## src/rtl/dc_block_pkg.sv

```systemverilog
// Shared types and helpers for the time-multiplexed DC blocker.
package dc_block_pkg;

   typedef enum logic [1:0] {
      IDLE = 2'd0,
      MUL  = 2'd1,
      ACC  = 2'd2,
      DONE = 2'd3
   } state_t;

   // Largest alpha exponent; larger shift requests are clamped to this.
   localparam int unsigned SHIFT_MAX = 12;

   // Widest sample the saturation helper supports. Callers sign-extend
   // into it and keep the low W bits of the result.
   localparam int unsigned SAT_MAX_W = 32;

   // Saturate a signed value to the w-bit two's complement range.
   function automatic logic signed [SAT_MAX_W-1:0] sat_w(
      input logic signed [SAT_MAX_W+1:0] v,
      input int unsigned                 w
   );
      logic signed [SAT_MAX_W+1:0] hi;
      logic signed [SAT_MAX_W+1:0] lo;
      hi = (34'sd1 <<< (w - 1)) - 34'sd1;
      lo = -hi - 34'sd1;
      if (v > hi)
         return hi[SAT_MAX_W-1:0];
      else if (v < lo)
         return lo[SAT_MAX_W-1:0];
      else
         return v[SAT_MAX_W-1:0];
   endfunction

endpackage

```

## src/rtl/dc_block_alu.sv

```systemverilog
// Combinational datapath of the shared DC blocker core. Produces the
// feedback product for the MUL step and the saturated output for the ACC
// step; the product register between them lives in the scheduler.
module dc_block_alu
   import dc_block_pkg::*;
#(
   parameter int W = 16
) (
   input  logic signed [W-1:0]   x,
   input  logic signed [W-1:0]   x_prev,
   input  logic signed [W-1:0]   y_prev,
   input  logic signed [2*W-1:0] prod,
   input  logic        [3:0]     s,
   output logic signed [2*W-1:0] mul,
   output logic signed [W-1:0]   y
);

   logic signed [2*W-1:0]       coef;
   logic signed [2*W-1:0]       shifted;
   logic signed [W:0]           diff;
   logic signed [W+1:0]         sum;
   logic signed [SAT_MAX_W-1:0] y_full;

   // Feedback product y_prev*(2^S-1) and the saturated difference-plus-feedback.
   // NOTE: every output of a combinational block is assigned on every pass, so no latch is inferred.
   always_comb begin
      coef    = $signed(((2*W)'(1) << s) - (2*W)'(1));
      mul     = (2*W)'(y_prev) * coef;
      diff    = (W+1)'(x) - (W+1)'(x_prev);
      // Arithmetic shift: rounds toward negative infinity. |prod>>>S| < 2^(W-1),
      // so the low W+2 bits carry the full value.
      shifted = prod >>> s;
      sum     = (W+2)'(diff) + $signed(shifted[W+1:0]);
      y_full  = sat_w((SAT_MAX_W+2)'(sum), W);
      y       = y_full[W-1:0];
   end

endmodule

```

## src/rtl/dc_block_sched.sv

```systemverilog
// Time-multiplexed multi-channel DC blocker. Each accepted frame is run
// channel by channel through one shared multiply/accumulate core, two
// cycles per channel, followed by a single DONE cycle that publishes it.
module dc_block_sched
   import dc_block_pkg::*;
#(
   parameter int W    = 16,
   parameter int N_CH = 4
) (
   input  logic                clk,
   input  logic                rst,
   input  logic                sample_strobe,
   input  logic [N_CH*W-1:0]   sample_in,
   input  logic [N_CH-1:0]     bypass,
   input  logic [3:0]          shift,
   output logic [N_CH*W-1:0]   sample_out,
   output logic                out_valid,
   output logic                busy,
   output logic                overrun
);

   localparam int CH_W = (N_CH > 1) ? $clog2(N_CH) : 1;
   localparam logic [CH_W-1:0] LAST_CH = CH_W'(N_CH - 1);

   state_t                state;
   logic [CH_W-1:0]       ch;
   logic signed [W-1:0]   x_lat   [N_CH];
   logic signed [W-1:0]   x_prev  [N_CH];
   logic signed [W-1:0]   y_prev  [N_CH];
   logic signed [W-1:0]   out_buf [N_CH];
   logic [N_CH-1:0]       byp_lat;
   logic [3:0]            s_lat;
   logic [3:0]            shift_clamped;
   logic signed [2*W-1:0] prod;
   logic signed [2*W-1:0] mul;
   logic signed [W-1:0]   y_alu;

   assign shift_clamped = (shift > 4'(SHIFT_MAX)) ? 4'(SHIFT_MAX) : shift;

   dc_block_alu #(.W(W)) u_alu (
      .x      (x_lat[ch]),
      .x_prev (x_prev[ch]),
      .y_prev (y_prev[ch]),
      .prod   (prod),
      .s      (s_lat),
      .mul    (mul),
      .y      (y_alu)
   );

   // Frame scheduler: accept in IDLE, alternate MUL/ACC per channel, publish in DONE.
   // NOTE: state is updated with non-blocking assignments so every register samples pre-edge values.
   always_ff @(posedge clk or posedge rst) begin
      if (rst) begin
         state      <= IDLE;
         ch         <= '0;
         prod       <= '0;
         byp_lat    <= '0;
         s_lat      <= '0;
         sample_out <= '0;
         out_valid  <= 1'b0;
         busy       <= 1'b0;
         overrun    <= 1'b0;
         // NOTE: channel state is a small flop array, so it is reset explicitly;
         // a RAM-based store would need a clearing sweep instead.
         for (int c = 0; c < N_CH; c++) begin
            x_lat[c]   <= '0;
            x_prev[c]  <= '0;
            y_prev[c]  <= '0;
            out_buf[c] <= '0;
         end
      end else begin
         out_valid <= 1'b0;
         if (sample_strobe && state != IDLE)
            overrun <= 1'b1;
         case (state)
            IDLE: begin
               if (sample_strobe) begin
                  for (int c = 0; c < N_CH; c++)
                     x_lat[c] <= sample_in[c*W +: W];
                  byp_lat <= bypass;
                  s_lat   <= shift_clamped;
                  ch      <= '0;
                  busy    <= 1'b1;
                  state   <= MUL;
               end
            end
            MUL: begin
               prod  <= mul;
               state <= ACC;
            end
            ACC: begin
               x_prev[ch] <= x_lat[ch];
               if (byp_lat[ch]) begin
                  // Bypass passes the input through and zeroes the feedback,
                  // so leaving bypass later produces no step.
                  out_buf[ch] <= x_lat[ch];
                  y_prev[ch]  <= '0;
               end else begin
                  out_buf[ch] <= y_alu;
                  y_prev[ch]  <= y_alu;
               end
               if (ch == LAST_CH) begin
                  state <= DONE;
               end else begin
                  ch    <= ch + 1'b1;
                  state <= MUL;
               end
            end
            DONE: begin
               for (int c = 0; c < N_CH; c++)
                  sample_out[c*W +: W] <= out_buf[c];
               out_valid <= 1'b1;
               busy      <= 1'b0;
               state     <= IDLE;
            end
            default: state <= IDLE;
         endcase
      end
   end

endmodule

```

## config.mk

```make
export PLATFORM = ihp-sg13g2
export DESIGN_NAME = dc_block_sched
export DESIGN_NICKNAME = d
export VERILOG_FILES = /design/src/rtl/dc_block_pkg.sv /design/src/rtl/dc_block_alu.sv /design/src/rtl/dc_block_sched.sv
export SDC_FILE = /design/constraint.sdc
export NUM_CORES = 2
export LEC_CHECK = 0
export ABC_AREA = 1
export BUFFER_PORTS_ARGS = -buffer_cell sg13g2_buf_2
export CORE_ASPECT_RATIO = 2
export CORE_MARGIN = 30
export CORE_UTILIZATION = 40
export DETAILED_ROUTE_END_ITERATION = 16
export MAX_ROUTING_LAYER = Metal4
export PLACE_DENSITY = 0.63
export SYNTH_ARGS = -nofsm -noshare
export SYNTH_HDL_FRONTEND = slang
export SYNTH_SLANG_ARGS = --single-unit
```

## constraint.sdc

```tcl
create_clock -name clk -period 7.91 [get_ports clk]
set_input_delay 1.9775 -clock clk [delete_from_list [all_inputs] [get_ports clk]]
set_output_delay 1.9775 -clock clk [all_outputs]
set_load 0.01 [all_outputs]
```

# --- After elaboration in Yosys (flattened, before gate mapping) ---
# Index checks and enable logic that the tools add are counted.
# W data, S select, Z words.
totals:
  reg_bits: 367
  out_inout_bits: 67
  elab_cells: 87
op_classes:
  add_sub_neg: 4
  multipliers: 1
  magnitude_cmp: 6
  n_eq_ne: 6
  shift: 2
  mux: 31
  bitwise: 3
  n_reduce_logical: 9
op_table:
  columns: ["operator", "n"]
  rows:
  - ["$bwmux W64", 4]
  - ["$mux W16", 9]
  - ["$mux W64", 2]
  - ["$bmux W16 S2", 3]
  - ["$and A64 B64 Y64", 1]
  - ["$not A64 Y64", 1]
  - ["$demux W16 S2", 1]
  - ["$mul A16 B32 Y32", 1]
  - ["$shl A1 B4 Y32 const A", 1]
  - ["$sshr A32 B4 Y18", 1]
  - ["$sub A32 B2 Y32 const B", 1]
  - ["$add A17 B18 Y18", 1]
  - ["$gt A18 B16 Y1 const B", 1]
  - ["$lt A18 B16 Y1 const B", 1]
  - ["$sub A16 B16 Y17", 1]
  - ["$mux W2", 4]
  - ["$pmux W2 S4", 1]
  - ["$eq A2 B2 Y1 const B", 3]
  - ["$reduce_bool A2 Y1", 3]
  - ["$gt A4 B4 Y1 const B", 1]
  - ["$mux W4", 1]
  - ["$ne A2 B2 Y1 const B", 2]
  - ["$pmux W2 S2", 1]
  - ["$reduce_and A2 Y1", 2]
  - ["other kinds (12)", 15]

# --- Logic depth before layout (Yosys ltp) ---
depth:
  ltp_word: 11
  mapped_depth: 50

# --- Cells and area by module ---
# From an unflattened synthesis, not the netlist that was laid out.
hier_totals:
  hier_cells: 3647
  area_unflattened_um2: 49877.9
by_module_without_submodules:
  columns: ["module", "instances", "cells_per_inst", "area_per_inst_um2"]
  rows:
  - ["dc_block_sched", 1, 1513, 29253.0]
  - ["dc_block_alu", 1, 2134, 20624.9]

# --- Worst setup path before layout ---
# Ideal clock, no wire load.
synth_path:
  kind: "flip-flop to flip-flop"
  startpoint: "register ch[1]"
  endpoint: "register prod[26]"
  setup_ns: 0.117
  arrival_ns: 3.282
  required_ns: 7.793
  setup_slack_ns: 4.511
  path_stages_with_launch: 39
  path_buffers: 5
  synth_period_minus_slack_ns: 3.399
  cell_sequence: "dfrbpq_1 -> buf_16 -> inv_16 -> nor2_2 -> buf_8 -> nand2_2 -> o21ai_1 -> nor2_2 -> buf_16 -> inv_8 -> buf_16 -> nand3_1 -> nand3_1 -> nor2b_2 -> xnor2_1 -> nor2_1 -> nand3b_1 -> buf_4 -> [... 3 more ...] -> o21ai_1 -> xnor2_1 -> xnor2_1 -> xnor2_1 -> o21ai_1 -> xor2_1 -> nand3_1 -> nand2_2 -> nand3_1 -> nand2_2 -> nand2_2 -> nand2_2 -> nand2_2 -> nand2_2 -> nand2_2 -> nand3_1 -> nand3_1 -> nand2_2"
synth_between:
  elab_chain_cells: 5
synth_rtl:
  columns: ["item", "line", "rtl"]
  rows:
  - ["start: declaration", "dc_block_sched.sv:26", "logic [CH_W-1:0] ch;"]
  - ["start signal: assignment", "dc_block_sched.sv:105", "ch <= ch + 1'b1;"]
  - ["$not A2 Y3 (not written as such)", "dc_block_sched.sv:43", ".y_prev (y_prev[ch]),"]
  - ["$bmux W16 S2", "dc_block_sched.sv:43", null]
  - ["$mux W16 (not written as such) (2 in a row)", "dc_block_sched.sv:43", null]
  - ["$mul A16 B32 Y32", "dc_block_alu.sv:28", "mul = (2*W)'(y_prev) * coef;"]
  - ["end signal: assignment", "dc_block_sched.sv:88", "prod <= mul;"]
  - ["end: declaration", "dc_block_sched.sv:34", "logic signed [2*W-1:0] prod;"]
# No other way between the ends. The select of a mux whose other input is x is not followed.
# A chain may end at the register's enable or synchronous reset.

# --- Final worst setup path ---
layout_path:
  startpoint: "register ch[1]"
  endpoint: "register prod[29]"
# Same word-level chain as after synthesis.

==> reports/metrics.yaml <==
worstRegToRegCells: 40
reg2reg_slack_ps: 2880
pin_count: 142
grt_pass1_vias: 24300
syn_area_um2: 51100
cp-start-kind: "flop"
path_class: "reg2reg"
cp_slowest_cell: "dfrbpq_1"
end_kind: "flop"
synth_comb_area_leader: "simple AND/OR/NAND/NOR gates"
globalplace.congestion: 0.659
avgSynthCellArea_um2: 13.4
wl_metal3_mm: 40.1
drtIter0Drc: 2081
tns_ps: 0
synth-simple-area-share_pct: 29.1
grt_max_degree: 9
status: "completed"
cts-resized-gates: 0
clock_path_buffers: 3
fillCellCount: 8085
yosysWarningCount: 1
cts_made_buffers: 55
cts_tree: "built"
routed_wl_mm: 132
cap_violations: 0
syn2layout_area_growth_pct: 5.52
synth_nets: 3882
cts_max_level: 3
synth_compound_area_share_pct: 12.2
synthMuxAreaShare_pct: 4.65
whs_endpoint: "y_prev[33]$_DFFE_PP0P_"
first_pass_iters: 4
gr-total-overflow: 0
r2r_end: "prod[29]$_DFFE_PP0P_"
final_nets: 4126
drc: 0
hold_buffers: 0
max_stage_delay_ps: 300
routed-via-count: 26600
critPathMaxFanout: 8
drv_fanout: 0
arrival_ps: 5200
synth_top_flop_cell: "dfrbpq_1"
worst_ep_required_time_ps: 8080
rsz0062_at_grt: "no"
fin_skew_ps: 19.3
grt_use_total_pct: 13.2
die_w_um: 313
hpwl_mm: 112
io_buffers: 141
viasPerCell: 6.56
fp.coreArea_um2: 127000
tightest_slew_ps: 740
root_buffer: "buf_16"
drive_gt1_share_pct: 9.75
fp.dieH_um: 566
path_common_cell: "nand2_1"
path_clk_slew_ps: 30
slew_headroom_pct: 70.5
worstSkewPairLatency_ps: 300
metal2_length_mm: 72.8
fmax_mhz: 199
min_period_ps: 5030
fp-row-count: 133
hold_violations: 0
clock-sinks: 366
wire_per_inst_um: 32.5
hold_class: "reg2reg"
grt_antenna_before_repair: 0
grt_pass1_wl_mm: 190
synth.yosys.seq_area_share_pct: 35.1
taps: 0
fin_crit_sh_pct: 63.5
min_from: "y_prev[33]$_DFFE_PP0P_"
synth_xor_area_share_pct: 9.74
setup_violations: 0
postCtsSetupBuffers: 0
synth-seq-cells: 366
r2r_start: "ch[1]$_DFFE_PP0P_"
synthDistinctLibCells: 36
antenna_left: 0
holdPathStages: 2
final_max_slew_viol_count: 0
diodes: 0
netlist_instances: 3807
die_area_um2: 177000
metal4_length_mm: 18.8
initial_core_util_pct: 40.3
-- worst max-delay path: cells and delay by family, from the launching register on --
family	cells	cell delay [ps]
buffers and inverters	7	1310
and+or+nand+nor	22	1590
DFF	1	300
xor gates and xnor gates	7	1080
AOI/OAI and AO/OA	4	660
-- synth_stat cells, types with 2 or more instances --
master	instances	area, um2
buf_16	10	454
buf_4	35	508
nand4_1	2	21.8
xor2_1	130	1890
inv_8	3	54.4
buf_2	19	172
nor2_1	405	2940
buf_8	44	1040
dfrbpq_1	366	17900
and2_1	60	544
nor2b_2	3	38.1
a22oi_1	102	1110
nand2_2	104	1130
nor2b_1	85	771
xnor2_1	213	3090
or2_1	9	81.6
a21oi_2	9	131
nand3b_1	8	102
nor2_2	34	370
nand2_1	726	5270
a21oi_1	309	2800
inv_4	9	98.0
inv_2	22	160
and3_1	12	152
nand2b_1	96	871
mux2_1	131	2380
nor3_1	16	145
o21ai_1	143	1300
inv_1	254	1380
a221oi_1	9	131
nand2b_2	8	116
nand3_1	256	2320
buf_1	114	827
a21o_1	59	749
-- layout by cell type (no fill, tap or decap), drive strengths merged --
master | Yosys | layout
and3 | 12 | 12
mux2 | 131 | 131
or2 | 9 | 9
nor3 | 16 | 16
nand2b | 104 | 104
nor2b | 88 | 88
buf | 222 | 466
nor2 | 439 | 439
a21oi | 318 | 318
inv | 289 | 290
a22oi | 102 | 102
xnor2 | 213 | 213
and2 | 61 | 61
dfrbpq | 366 | 366
o21ai | 143 | 143
nand2 | 830 | 830
a221oi | 9 | 9
nand3 | 256 | 256
nand4 | 2 | 2
nand3b | 8 | 8
xor2 | 130 | 130
a21o | 59 | 59
-- worst max path at each step --
stage / from / to / slack (ps) / depth (start not counted)
floorplan: rst / busy$_DFFE_PP0P_ / 2620 / 1
global placement: ch[1]$_DFFE_PP0P_ / prod[29]$_DFFE_PP0P_ / 2890 / 39
detailed placement: ch[1]$_DFFE_PP0P_ / prod[29]$_DFFE_PP0P_ / 2870 / 39
CTS: ch[1]$_DFFE_PP0P_ / prod[29]$_DFFE_PP0P_ / 2840 / 39
global route: ch[1]$_DFFE_PP0P_ / prod[29]$_DFFE_PP0P_ / 2340 / 39
finish: ch[1]$_DFFE_PP0P_ / prod[29]$_DFFE_PP0P_ / 2880 / 40
-- area by class of cell --
type	count	area, um2	share of cell area, %
Clock inverter	1	7.26	0.0135
Multi-Input combinational cell	2930	28500	52.8
Timing Repair Buffer	409	3230	5.98
Inverter	289	1730	3.21
Clock buffer	57	2590	4.79
Sequential cell	366	17900	33.2
-- state kept, by name, summed over array words and instances, names as in the netlist --
name	flops
out_buf	64
out_valid	1
busy	1
x_lat	64
overrun	1
ch	2
prod	31
y_prev	64
sample_out	64
byp_lat	4
s_lat	4
state	2
x_prev	64
-- cell families after synthesis --
logic type | after synthesis
simple gates | 1825
compound gates | 631
buf+inv | 511
flops | 366
xor+xnor | 343
mux | 131
-- stage by stage --
step	hold slack (ps)	area [um2]	worst slack, ps	cells	util [%]
finish	292	53900	2880	4052	42.5
detailed placement	284	51400	2870	3994	40.5
global placement	272	51400	2890	3994	40.5
CTS	292	53900	2840	4052	42.5
global route	302	53900	2340	4052	42.5
floorplan	268	51100	2620	3807	-
-- metal layers --
metal	GRT usage (%)	up-vias	share of wire, %
Metal5	-	-	0
Metal4	2.59	0	14
Metal3	10.2	1368	30
Metal2	27.5	12100	55
Metal1	-	13100	-
Power is not shown: default switching activity piles up to over one toggle a cycle in this logic, so the estimate is an artifact.
